[src/rtl/rx_pkg.sv]
// Shared types and constants for the serial receiver control path.
package rx_pkg;

  typedef enum logic [2:0] {
    IDLE     = 3'd0,
    CLR      = 3'd1,
    RECV     = 3'd2,
    STOP_CHK = 3'd3,
    ERR_CHK  = 3'd4,
    LOAD     = 3'd5
  } rx_state_t;

  localparam logic LINE_IDLE = 1'b1;

endpackage

[src/rtl/rx_control_unit_if.sv]
// Signal bundle between the receive controller and its surrounding receiver blocks.
interface rx_control_unit_if;

  logic serial_in;
  logic packet_done;
  logic stop_bit;
  logic enable_timer;
  logic start_detected;
  logic framing_error;
  logic load_buffer;

  modport master (
    output serial_in, packet_done, stop_bit,
    input  enable_timer, start_detected, framing_error, load_buffer
  );

  modport slave (
    input  serial_in, packet_done, stop_bit,
    output enable_timer, start_detected, framing_error, load_buffer
  );

endinterface

[src/rtl/rx_control_unit_start_bit_det.sv]
// Serial line synchronizer with a one-cycle pulse on each synchronized falling edge.
module start_bit_det
  import rx_pkg::*;
#(
  parameter int SYNC_STAGES = 2
) (
  input  logic clk,
  input  logic n_rst,
  input  logic i_serial,
  output logic o_start
);

  logic [SYNC_STAGES-1:0] r_sync;
  logic                   r_prev;
  logic                   w_sync_out;

  // Flops reset to the idle level so releasing reset never fakes an edge.
  always_ff @(posedge clk or negedge n_rst) begin
    if (!n_rst) begin
      r_sync <= {SYNC_STAGES{LINE_IDLE}};
      r_prev <= LINE_IDLE;
    end else begin
      r_sync <= {r_sync[SYNC_STAGES-2:0], i_serial};
      r_prev <= w_sync_out;
    end
  end

  assign w_sync_out = r_sync[SYNC_STAGES-1];
  assign o_start    = r_prev & ~w_sync_out;

endmodule

[src/rtl/rx_control_unit.sv]
// Receive control FSM: start detection, bit-timer gating, stop-bit check and buffer load.
module rx_control_unit
  import rx_pkg::*;
#(
  parameter int SYNC_STAGES = 2
) (
  input  logic               clk,
  input  logic               n_rst,
  rx_control_unit_if.slave   bus
);

  rx_state_t r_state;
  rx_state_t w_next;
  logic      r_framing_error;
  logic      w_start;

  start_bit_det #(.SYNC_STAGES(SYNC_STAGES)) u_start_bit_det (
    .clk      (clk),
    .n_rst    (n_rst),
    .i_serial (bus.serial_in),
    .o_start  (w_start)
  );

  always_ff @(posedge clk or negedge n_rst) begin
    if (!n_rst) r_state <= IDLE;
    else        r_state <= w_next;
  end

  always_comb begin
    w_next = r_state;
    unique case (r_state)
      IDLE:     if (w_start) w_next = CLR;
      CLR:      w_next = RECV;
      RECV:     if (bus.packet_done) w_next = STOP_CHK;
      STOP_CHK: w_next = ERR_CHK;
      // A bad stop bit discards the packet rather than loading it.
      ERR_CHK:  w_next = r_framing_error ? IDLE : LOAD;
      LOAD:     w_next = IDLE;
      default:  w_next = IDLE;
    endcase
  end

  always_comb begin
    bus.enable_timer = (r_state == RECV);
    bus.load_buffer  = (r_state == LOAD);
  end

  // Sticky until the next packet clears it, so software can read it while idle.
  always_ff @(posedge clk or negedge n_rst) begin
    if (!n_rst)                     r_framing_error <= 1'b0;
    else if (r_state == CLR)        r_framing_error <= 1'b0;
    else if (r_state == STOP_CHK)   r_framing_error <= ~bus.stop_bit;
  end

  assign bus.framing_error  = r_framing_error;
  assign bus.start_detected = w_start;

endmodule

[src/flat_wrapper.sv]
// flat-port wrapper written by rule: the top's interface ports become plain ports
module rx_control_unit_flat import rx_pkg::*;
#(
  parameter int SYNC_STAGES = 2
)
  (clk, n_rst, bus_serial_in, bus_packet_done, bus_stop_bit, bus_enable_timer, bus_start_detected, bus_framing_error, bus_load_buffer);
  rx_control_unit_if bus_i ();
  input  logic clk;
  input  logic n_rst;
  input wire logic [$bits(bus_i.serial_in)-1:0] bus_serial_in;
  input wire logic [$bits(bus_i.packet_done)-1:0] bus_packet_done;
  input wire logic [$bits(bus_i.stop_bit)-1:0] bus_stop_bit;
  output wire logic [$bits(bus_i.enable_timer)-1:0] bus_enable_timer;
  output wire logic [$bits(bus_i.start_detected)-1:0] bus_start_detected;
  output wire logic [$bits(bus_i.framing_error)-1:0] bus_framing_error;
  output wire logic [$bits(bus_i.load_buffer)-1:0] bus_load_buffer;
  assign bus_i.serial_in = bus_serial_in;
  assign bus_i.packet_done = bus_packet_done;
  assign bus_i.stop_bit = bus_stop_bit;
  assign bus_enable_timer = bus_i.enable_timer;
  assign bus_start_detected = bus_i.start_detected;
  assign bus_framing_error = bus_i.framing_error;
  assign bus_load_buffer = bus_i.load_buffer;
  rx_control_unit #(.SYNC_STAGES(SYNC_STAGES)) u_core (.clk(clk), .n_rst(n_rst), .bus(bus_i));
endmodule
[config.mk]
export PLATFORM = asap7
export DESIGN_NAME = rx_control_unit_flat
export DESIGN_NICKNAME = d
export VERILOG_FILES = /design/src/rtl/rx_pkg.sv /design/src/rtl/rx_control_unit_if.sv /design/src/rtl/rx_control_unit_start_bit_det.sv /design/src/rtl/rx_control_unit.sv /design/src/flat_wrapper.sv
export SDC_FILE = /design/constraint.sdc
export NUM_CORES = 1
export LEC_CHECK = 0
export ABC_CLOCK_PERIOD_IN_PS = 430
export BUFFER_PORTS_ARGS = -buffer_cell BUFx2_ASAP7_75t_R
export CAP_MARGIN = 15
export CORE_MARGIN = 2.5
export CORE_UTILIZATION = 25
export CORNER = TC
export CTS_CLUSTER_DIAMETER = 8
export DETAILED_ROUTE_END_ITERATION = 10
export SLEW_MARGIN = 20
export SYNTH_ARGS = -nofsm -noshare
export SYNTH_HDL_FRONTEND = slang
export SYNTH_SLANG_ARGS = --single-unit
export TNS_END_PERCENT = 100
[constraint.sdc]
# times in ps, capacitances in fF
create_clock -name clk -period 430 [get_ports clk]
set_clock_uncertainty 5 [all_clocks]
set_input_delay 43 -clock clk [delete_from_list [all_inputs] [get_ports clk]]
set_output_delay 43 -clock clk [all_outputs]
set_load 1 [all_outputs]
After elaboration in Yosys (flattened, before gate mapping)
Cells that the tools add are included.
{"block": "word_totals", "register_bits": 7, "inputBits": 5, "out_inout_bits": 4}
{"block": "op_classes", "n_eq_ne": 7, "n_mux": 6, "n_bitwise": 3, "reduce_logical": 3}
{"operator": "$pmux 3 s5", "n": 1}
{"operator": "$mux 3", "n": 3}
{"operator": "$eq 3x2->1 const B", "n": 2}
{"operator": "$eq 3x3->1 const B", "n": 2}
{"operator": "$ne 2x2->1 const B", "n": 2}
{"operator": "$eq 3x1->1 const B", "n": 1}
{"operator": "$logic_not 3->1", "n": 1}
{"operator": "$mux 1", "n": 2}
{"operator": "$not 1->1", "n": 2}
{"operator": "$reduce_and 2->1", "n": 1}
{"operator": "$reduce_bool 2->1", "n": 1}
{"operator": "$and 1x1->1", "n": 1}

Depth between registers and ports, before layout
Gate-level depths: netlist (run 1).
{"block": "depth", "ltp_word": 4, "mapped_depth": 3, "depth_no_buf": 3}

Cells and area by module
A second synthesis (run 1) with hierarchy kept.
{"block": "hier_totals", "cells_unflattened": 30, "hier_area_um2": 4.549}
{"module": "rx_control_unit", "n_inst": 1, "cells_each": 23, "area_per_inst_um2": 3.091, "seq_area_each_um2": 1.516}
{"module": "start_bit_det", "n_inst": 1, "cells_each": 7, "area_per_inst_um2": 1.458, "seq_area_each_um2": 1.137}

Worst setup path before layout (run 1)
Ideal clock, no wire load.
{"block": "synth_timing", "kind": "reg-to-output", "from": "register u_core.r_state[1]", "to": "output bus_enable_timer", "arrival_time_ps": 121.7, "t_required_ps": 382.0, "path_slack_ps": 260.3, "stages_incl_launch_ff": 3, "cell_sequence": "DFFASRHQNx1 -> INVx1 -> AND3x1"}
{"block": "synth_via", "elab_chain_cells": 1}
{"item": "start, declared", "line": "rx_control_unit.sv:12", "rtl": "rx_state_t r_state;"}
{"item": "start signal, assigned", "line": "rx_control_unit.sv:26", "rtl": "else r_state <= w_next;"}
{"item": "$eq 3x2->1", "line": "rx_control_unit.sv:44", "rtl": "bus.enable_timer = (r_state == RECV);"}
{"item": "end, declared", "line": "flat_wrapper.sv:13", "rtl": "output wire logic [$bits(bus_i.enable_timer)-1:0] bus_enable_timer;"}
Every way passes these cells.

Final worst setup path (run 1)
Ends and elaborated chain as after synthesis.

==> flow_summary.ini, run 1 <==
[setup_path]
reg2reg_slack_ps = 252
crit_buf_inv = 2
crit_slowest_cell = DFFASRHQNx1_ASAP7_75t_R
worstSetupEndpoint = bus_enable_timer
rr_startpoint = u_core.r_state[2]
timing.critical_path.to_type = primary output
startpoint_type = flip-flop
cp_data_required_time_ps = 382
r2r_cells = 3
crit_start = u_core.r_state[1]
reg2reg_to = u_core.bus.framing_error
cp_num_cells = 3
critPathTopFamily = flip-flops
cp_data_arrival_time_ps = 191
worst_path_largest_cell_delay_ps = 79
critical_path_peak_fanout = 6
timing.setup.critical_path_class = reg2out
worstPathCellList = INVx1 > AND3x1 > BUFx2

[drt]
totalWireLength_um = 87
wl_m2_um = 33
final_antenna_net_count = 0
firstDrtPassIters = 2
m3WireLength_um = 38
initial_drc_count = 46
via_count_of_the_routed_design = 326
route.detailed.drc = 0
drt-vias-per-instance = 4.18
detail_route.wl_per_cell_um = 1.12
m4WireLength_um = 8

[placement]
finalWeightedCongestion = 0.452
placement.io_buffers = 8
numPlacedInstances = 72
post-dp-hpwl_um = 69.8

[pwr]
p_leak_nw = 3.76
power.density_cell_area_mw_per_mm2 = 11200
vdd_drop_max_mv = 1.74

[finish]
syn2layout_area_growth_pct = 47.1
final_net_count = 56
proportion_of_layout_cells_with_a_drive_suffix_above_1_pct = 38.0
postLayoutCoreUtil_pct = 41.7
diodes = 0
fin_cells = 78

[synthesis]
synth_cell_types = 11
area_of_the_mapped_netlist_um2 = 4.46
syn-mean-instance-area_um2 = 0.149
yosysWarnings = 1
postSynthCellCount = 30
synth_seq_cells = 7
synth_sequential_area_ratio_pct = 59.5

[clocking]
clock-sinks = 7
source_to_sink_clock_delay_at_the_later_pin_of_the_worst_skew_pair_ps = 38
worst_setup_hold_path_clk_slew_ps = 15
tritoncts.num_buffers = 3
cts-root-to-sink-buffers = 2
cts_tree = built
cell_at_the_root_of_the_clock_tree = BUFx2_ASAP7_75t_R
cts-htree-levels = 1

[sta]
slew-limit-headroom_pct = 79.0
hold_violations = 0
post-route-period-util_pct = 55.5
max_freq_mhz = 4190
timing_worst_slew_pin_value_ps = 67.0
rsz_0062_raised_after_global_routing = no
setup_viol = 0
period_minus_slack_ps = 239
timing.setup.tns_ps = 0
final_max_slew_viol_count = 0

[floorplan]
initial_utilization_pct = 28.4
die_w_um = 9.22
placement_rows = 14
die_area_um2 = 85.1
core_um2 = 15.7
floorplan.die.height_um = 9.22
io_pins = 9

[worst_hold_path]
hold_path_class = in2async

[grt]
grt_start_max_net_pins = 8
global_route_wire_length_before_repair_um = 145
grt-ovfl-total = 0
first_global_vias = 328
aggregate_global_route_resource_usage_pct = 1.50

[run]
cap_violations = 0

[status]
status = completed
[power breakdown]
group | total [mW] | switching, mW | internal, mW | leakage [nW]
Sequential | 0.0304 | 0.00737 | 0.0231 | 1.19
Clock | 0.0164 | 0.00708 | 0.00935 | 0.273
Combinational | 0.0266 | 0.0100 | 0.0166 | 2.30
[layout by cell type, fill, tap and decap left out]
| cell type | instances |
|---|---|
| TIEHIx1_ASAP7_75t_R | 7 |
| OR4x1_ASAP7_75t_R | 1 |
| DFFASRHQNx1_ASAP7_75t_R | 7 |
| OA211x2_ASAP7_75t_R | 1 |
| NAND2x1_ASAP7_75t_R | 1 |
| XOR2x2_ASAP7_75t_R | 1 |
| AND3x1_ASAP7_75t_R | 5 |
| INVx1_ASAP7_75t_R | 6 |
| AO21x1_ASAP7_75t_R | 4 |
| INVx3_ASAP7_75t_R | 1 |
| AND2x2_ASAP7_75t_R | 2 |
| BUFx2_ASAP7_75t_R | 14 |
[flip-flops by register name, indices dropped and copies added (netlist names)]
register	cells
u_core.r_state	3
u_core.u_start_bit_det.r_sync	2
u_core.bus.framing_error	1
u_core.u_start_bit_det.r_prev	1
[synthesized netlist by cell type]
cell type / count / area [um2]
OA211x2_ASAP7_75t_R: 1 / 0.117
OR4x1_ASAP7_75t_R: 1 / 0.102
XOR2x2_ASAP7_75t_R: 1 / 0.160
NAND2x1_ASAP7_75t_R: 1 / 0.0875
AND2x2_ASAP7_75t_R: 2 / 0.175
DFFASRHQNx1_ASAP7_75t_R: 7 / 2.65
TIEHIx1_ASAP7_75t_R: 1 / 0.0437
INVx1_ASAP7_75t_R: 6 / 0.262
AND3x1_ASAP7_75t_R: 5 / 0.437
AO21x1_ASAP7_75t_R: 4 / 0.350
INVx3_ASAP7_75t_R: 1 / 0.0729
[cell type report]
cell class / instances / area (um2)
clock buffer: 4 / 0.292
fill: 100 / 9.16
inverter: 7 / 0.335
multi-input combinational: 15 / 1.43
sequential: 7 / 2.65
tap: 28 / 0.816
tie: 7 / 0.306
timing repair buffer: 10 / 0.729
[timing repair]
item                      in CTS  in global routing
hold endpoints to repair       7                  1
gates resized for setup        0                  0
setup buffers                  0                  0
hold buffers                   1                  1
[routing by layer]
layer | vias to the layer above | GRT usage, % | part of all wire, %
M2 | 171 | 2.45 | 38
M3 | 18 | 2.40 | 44
M4 | 10 | 1.50 | 9.2
M7 | - | 0 | 0
M1 | 127 | - | -
M5 | 0 | 1.19 | 6.9
M6 | 0 | 0 | 0
[cell families after synthesis]
kind of cell	after synthesis	share of synthesized area [%]
AOI/OAI and AO/OA	5	10.5
xor gates and xnor gates	1	3.59
buffers and inverters	7	7.52
DFF	7	59.5
other	1	0.980
and+or+nand+nor	9	18.0
[how the worst min path moves through the flow]
| stage | endpoint | slack, ps |
|---|---|---|
| floorplan | u_core.u_start_bit_det.r_prev | 11 |
| global placement | u_core.r_state[1] | 38 |
| detailed placement | u_core.r_state[1] | 38 |
| CTS | u_core.u_start_bit_det.r_sync[0] | 1 |
| global route | u_core.r_state[1] | 9 |
| finish | u_core.r_state[1] | 10 |
[worst reg2reg max path, stage by stage, from the launching register on]
cell and delay (ps):
DFFASRHQNx1_ASAP7_75t_R 83, INVx3_ASAP7_75t_R 18, OR4x1_ASAP7_75t_R 41, NAND2x1_ASAP7_75t_R 12
[stage by stage]
step | hold WS, ps | instance area (um2) | worst slack (ps) | power [mW]
final | 10.4 | 6.56 | 191 | 0.0735
after global routing | 8.91 | 6.56 | 182 | 0.0769
after CTS | 1.46 | 6.49 | 190 | 0.0742
after detailed placement | 38.0 | 6.12 | 233 | 0.0575
after global placement | 37.9 | 6.12 | 236 | 0.0574
after floorplan | 11.3 | 4.72 | 260 | 0.0508
Note: power is estimated with default switching activity, not from simulation.
==> run 2, diff against run 1 <==
--- a/config.mk
+++ b/config.mk
@@ -5,7 +5,7 @@
 export SDC_FILE = /design/constraint.sdc
 export NUM_CORES = 1
 export LEC_CHECK = 0
-export ABC_CLOCK_PERIOD_IN_PS = 430
+export ABC_CLOCK_PERIOD_IN_PS = 215
 export BUFFER_PORTS_ARGS = -buffer_cell BUFx2_ASAP7_75t_R
 export CAP_MARGIN = 15
 export CORE_MARGIN = 2.5
==> constraint.sdc (replaced) <==
# times in ps, capacitances in fF
create_clock -name clk -period 215 [get_ports clk]
set_clock_uncertainty 5 [all_clocks]
set_input_delay 21.5 -clock clk [delete_from_list [all_inputs] [get_ports clk]]
set_output_delay 21.5 -clock clk [all_outputs]
set_load 1 [all_outputs]
==> run 2 against run 1 <==
Sequential cell count is the same. Global-route usage is essentially flat. Utilization is 3.7 points higher. Combinational power grew to 2.8 times the previous value. Critical path depth is the same. Via count is 5.8% higher. Critical path type unchanged.
==> flow_summary.ini, run 2 (synthesis gave the netlist of run 1 again) <==
[status]
status = completed

[placement]
placement.io_buffers = 8
post-dp-hpwl_um = 69.1
detailed_place.area_um2 = 6.12
finalWeightedCongestion = 0.455

[floorplan]
placement_rows = 14
die_area_um2 = 85.1
floorplan.die.height_um = 9.22
core_um2 = 15.7
die_w_um = 9.22
initial_utilization_pct = 28.4
io_pins = 9

[finish]
largest_register_ffs = 3
layout_commonest_cell = BUFx2_ASAP7_75t_R
diodes = 0
fillerInstances = 91
postLayoutCoreUtil_pct = 45.5
final_net_count = 63
syn2layout_area_growth_pct = 60.1
largest-register = u_core.r_state
design_area_um2 = 7.14
proportion_of_layout_cells_with_a_drive_suffix_above_1_pct = 45.6
final_cell_mix = BUFx2_ASAP7_75t_R (16), DFFASRHQNx1_ASAP7_75t_R (7), TIEHIx1_ASAP7_75t_R (7)
largest_registers_in_the_final_layout = u_core.r_state: 3 flops, u_core.u_start_bit_det.r_sync: 2 flops

[clocking]
clock-sinks = 7
tritoncts.num_buffers = 3
source_to_sink_clock_delay_at_the_later_pin_of_the_worst_skew_pair_ps = 37
cts_tree = built
cell_at_the_root_of_the_clock_tree = BUFx2_ASAP7_75t_R
cts-resized-gates = 0
cts-htree-levels = 1
worst_setup_hold_path_clk_slew_ps = 14
cts-root-to-sink-buffers = 2

[setup_path]
timing.critical_path.to_type = primary output
cp_data_required_time_ps = 189
r2r_cells = 4
worst_path_largest_cell_delay_ps = 75
reg2reg_slack_ps = 29
critical_path_peak_fanout = 5
crit_start = u_core.r_state[1]
worstPathCellList = INVx1 > AND3x1 > BUFx2
crit_buf_inv = 2
critPathTopFamily = flip-flops
crit_slowest_cell = DFFASRHQNx1_ASAP7_75t_R
startpoint_type = flip-flop
timing.setup.critical_path_class = reg2out
cp_num_cells = 3
reg2reg_to = u_core.bus.framing_error
worstSetupEndpoint = bus_enable_timer
rr_startpoint = u_core.r_state[2]
cp_data_arrival_time_ps = 183

[drt]
detail_route.wl_per_cell_um = 1.09
route.detailed.drc = 0
m3WireLength_um = 42
via_count_of_the_routed_design = 345
totalWireLength_um = 93
final_antenna_net_count = 0
wl_m2_um = 32
firstDrtPassIters = 2
m4WireLength_um = 11
drt-vias-per-instance = 4.06
initial_drc_count = 5
route.top_layer_used = M5

[pwr]
p_leak_nw = 4.54
power.density_cell_area_mw_per_mm2 = 22900
power_mw = 0.163
vdd_drop_max_mv = 4.64

[sta]
period_minus_slack_ps = 209
final_max_slew_viol_count = 0
hold_violations = 0
rsz_0062_raised_after_global_routing = yes
timing_worst_slew_pin_value_ps = 59.6
slew-limit-headroom_pct = 81.4
post-route-period-util_pct = 97.4
setup_viol = 0
max_freq_mhz = 4780

[grt]
first_global_vias = 335
grt_start_max_net_pins = 8
aggregate_global_route_resource_usage_pct = 1.46
grt-ovfl-total = 0
global_route_wire_length_before_repair_um = 149

[worst_hold_path]
hold_path_depth = 3
hold_path_class = in2reg

[run]
cap_violations = 0
run 2: cell count changes in the layout (fill, tap and decap cells not counted), sizes merged:
| cell | before | now |
|---|---|---|
| BUF | 14 | 21 |
run 2: layer usage:
layer,global-route usage (%),vias up
M1,-,141
M2,2.38,180
M3,2.37,17
M4,1.69,7
M5,0.901,0
M6,0,0
M7,0,-
run 2: worst min path at each step:
stage          slack [ps]                       endpoint          from
2_1_floorplan         -10  u_core.u_start_bit_det.r_prev         n_rst
3_3_place_gp           17              u_core.r_state[2]         n_rst
3_5_place_dp           17              u_core.r_state[2]         n_rst
4_1_cts               0.8       u_core.bus.framing_error  bus_stop_bit
5_1_grt                 1       u_core.bus.framing_error  bus_stop_bit
6_report                1       u_core.bus.framing_error  bus_stop_bit
run 2: cell type report:
type | instances | area [um2] | share of cell area, %
Multi-Input combinational cell | 15 | 1.43 | 20.0
Tie cell | 7 | 0.306 | 4.29
Inverter | 7 | 0.335 | 4.69
Timing Repair Buffer | 17 | 1.31 | 18.4
Sequential cell | 7 | 2.65 | 37.1
Tap cell | 28 | 0.816 | 11.4
Clock buffer | 4 | 0.292 | 4.08
run 2: timing repair:
action | in CTS | in global routing
hold endpoints to repair | 8 | 0
hold buffers | 4 | 0
endpoints found under the setup margin | 1 | 2
gates cloned | 0 | 0
setup buffers | 2 | 3
run 2: through the flow:
stage	hold WS [ps]	cells	worst slack [ps]	TNS (ps)
6_report	1.19	85	5.59	0
5_1_grt	1.35	85	-2.11	-2.29
4_1_cts	0.817	82	2.19	0
3_5_place_dp	16.5	72	40.7	0
3_3_place_gp	16.5	72	40.9	0
2_1_floorplan	-10.2	36	48.0	0
run 2: where the power goes:
group,internal (mW),switching (mW)
Combinational,0.0461,0.0277
Clock,0.0187,0.0135
Sequential,0.0461,0.0111
run 2: worst reg2reg max path: stages (launching register included):
cell and delay [ps]:
DFFASRHQNx1_ASAP7_75t_R 78, INVx3_ASAP7_75t_R 14, BUFx3_ASAP7_75t_R 21, OR4x1_ASAP7_75t_R 39, NAND2x1_ASAP7_75t_R 12
==> run 3, diff against run 2 <==
--- a/config.mk
+++ b/config.mk
@@ -8,11 +8,12 @@
 export ABC_CLOCK_PERIOD_IN_PS = 215
 export BUFFER_PORTS_ARGS = -buffer_cell BUFx2_ASAP7_75t_R
 export CAP_MARGIN = 15
-export CORE_MARGIN = 2.5
-export CORE_UTILIZATION = 25
+export CORE_AREA = 2.5 2.5 6.6 6.8
 export CORNER = TC
+export CTS_BUF_LIST = BUFx8_ASAP7_75t_R
 export CTS_CLUSTER_DIAMETER = 8
 export DETAILED_ROUTE_END_ITERATION = 10
+export DIE_AREA = 0 0 9.1 9.3
 export SLEW_MARGIN = 20
 export SYNTH_ARGS = -nofsm -noshare
 export SYNTH_HDL_FRONTEND = slang
==> run 3 against run 2 <==
Cell count is 2.4% higher. Non-clock buffer count stayed put. Die area is 0.53% lower. Fmax is 2.0% higher. Combinational power is 8.4% higher. Total power is 20% higher. Count of clock-buffer cells in the layout is 1 lower. Critical path type unchanged.
==> flow_summary.ini, run 3 (synthesis gave the netlist of run 1 again) <==
[drt]
totalWireLength_um = 97
final_antenna_net_count = 0
route.detailed.drc = 0
firstDrtPassIters = 2
detail_route.wl_per_cell_um = 1.11
via_count_of_the_routed_design = 353
initial_drc_count = 4
drt-vias-per-instance = 4.06

[sta]
hold_violations = 0
final_max_slew_viol_count = 0
max_freq_mhz = 4870
rsz_0062_raised_after_global_routing = no
timing.setup.tns_ps = 0
slew-limit-headroom_pct = 88.2
holdWs_ps = 4.69
setup_viol = 0
period_minus_slack_ps = 205
timing_worst_slew_pin_value_ps = 37.8
post-route-period-util_pct = 95.5

[grt]
grt_start_max_net_pins = 8
first_global_vias = 350
global_route_wire_length_before_repair_um = 155
aggregate_global_route_resource_usage_pct = 1.59
grt-ovfl-total = 0

[finish]
final_cell_mix = BUFx2_ASAP7_75t_R (12), INVx1_ASAP7_75t_R (7), DFFASRHQNx1_ASAP7_75t_R (7), TIEHIx1_ASAP7_75t_R (7), AND3x1_ASAP7_75t_R (5)
largest-register = u_core.r_state
layout.area.seq_um2 = 2.65
final_net_count = 63
syn2layout_area_growth_pct = 69.0
largest_registers_in_the_final_layout = u_core.r_state: 3 flops, u_core.u_start_bit_det.r_sync: 2 flops
largest_register_ffs = 3
fillerInstances = 93
proportion_of_layout_cells_with_a_drive_suffix_above_1_pct = 43.9
diodes = 0
layout_commonest_cell = BUFx2_ASAP7_75t_R
multiInputGateArea_um2 = 1.43

[setup_path]
critical_path_peak_fanout = 7
worst_path_largest_cell_delay_ps = 58
timing.setup.critical_path_class = reg2out
cp_data_arrival_time_ps = 179
timing.critical_path.to_type = primary output
cp_data_required_time_ps = 189
crit_slowest_cell = DFFASRHQNx1_ASAP7_75t_R
startpoint_type = flip-flop
worstPathCellList = BUFx6f > INVx3 > AND3x1 > BUFx3

[run]
cap_violations = 0

[clocking]
cts_tree = built
clock-sinks = 7
source_to_sink_clock_delay_at_the_later_pin_of_the_worst_skew_pair_ps = 41
cell_at_the_root_of_the_clock_tree = BUFx8_ASAP7_75t_R
cts-root-to-sink-buffers = 2
tritoncts.num_buffers = 3
worst_setup_hold_path_clk_slew_ps = 10
cts-htree-levels = 1

[worst_hold_path]
hold_path_class = in2async

[placement]
post-dp-hpwl_um = 67.4
placement.io_buffers = 8
finalWeightedCongestion = 0.439

[floorplan]
floorplan.die.height_um = 9.30
core_um2 = 16.4
placement_rows = 15
initial_utilization_pct = 27.2
die_area_um2 = 84.6
io_pins = 9
die_w_um = 9.10

[pwr]
comb_power_share_pct = 40.8
power.density_cell_area_mw_per_mm2 = 26000
netSwitchingFraction_pct = 28.2
vdd_drop_max_mv = 6.47
cell_internal_pwr_mw = 0.141
p_clk_share_pct = 32.6
p_leak_nw = 5.14
p_switching_mw = 0.0554
seq_power_share_pct = 26.7

[status]
status = completed
run 3: worst max-delay path: cells and delay by family (launching register included):
kind | cells | cell delay [ps]
flip-flops | 1 | 58
buffers and inverters | 3 | 53
AND/OR/NAND/NOR | 1 | 25
run 3: what timing repair did:
item	CTS	global route
hold buffers	5	0
setup buffers	3	1
endpoints found under the hold margin	9	0
endpoints found under the setup margin	2	1
gates resized for setup	1	0
run 3: stage by stage:
step | total power, mW | cell area, um2 | util, % | worst slack (ps) | cells
finish | 0.196 | 7.54 | 46.0 | 9.73 | 87
global route | 0.203 | 7.54 | 46.0 | 4.92 | 87
CTS | 0.194 | 7.39 | 45.1 | -0.253 | 86
detailed placement | 0.114 | 6.18 | 37.7 | 38.0 | 74
global placement | 0.115 | 6.18 | 37.7 | 38.7 | 74
floorplan | 0.102 | 4.72 | - | 48.0 | 36
run 3: final timing paths:
check | endpoint | startpoint | slack (ps) | cells after the start
min | u_core.r_state[0] | n_rst | 5 | 3
max | bus_load_buffer | u_core.r_state[2] | 10 | 4
min in group clk | u_core.u_start_bit_det.r_sync[0] | bus_serial_in | 12 | 3
max reg2reg | u_core.r_state[1] | u_core.r_state[1] | 35 | 4
min reg2reg | u_core.u_start_bit_det.r_sync[1] | u_core.u_start_bit_det.r_sync[0] | 43 | 1
max in group asynchronous | u_core.u_start_bit_det.r_sync[1] | n_rst | 171 | 3
run 3: area by class of cell:
cell class / count / area share, %
tie: 7 / 4.06
clock buffer: 3 / 6.96
sequential: 7 / 35.2
inverter: 7 / 4.45
tap: 30 / 11.6
clock inverter: 1 / 0.580
timing repair buffer: 17 / 18.2
multi-input combinational: 15 / 19.0
run 3: metal layers:
layer	GRT usage, %	wire, um	share of wire [%]
M7	0	0	0
M6	0	0	0
M5	2.10	15	15
M4	0.794	8	8.2
M3	2.54	45	46
M2	2.56	28	29
run 3: power by group through the flow:
| stage | Clock (mW) | Combinational, mW | Sequential (mW) |
|---|---|---|---|
| 3_5_place_dp | 0 | 0.0530 | 0.0613 |
| 4_1_cts | 0.0650 | 0.0735 | 0.0551 |
| 2_1_floorplan | 0 | 0.0422 | 0.0594 |
| 5_1_grt | 0.0671 | 0.0832 | 0.0527 |
| 6_report | 0.0639 | 0.0800 | 0.0523 |
| 3_3_place_gp | 0 | 0.0533 | 0.0613 |
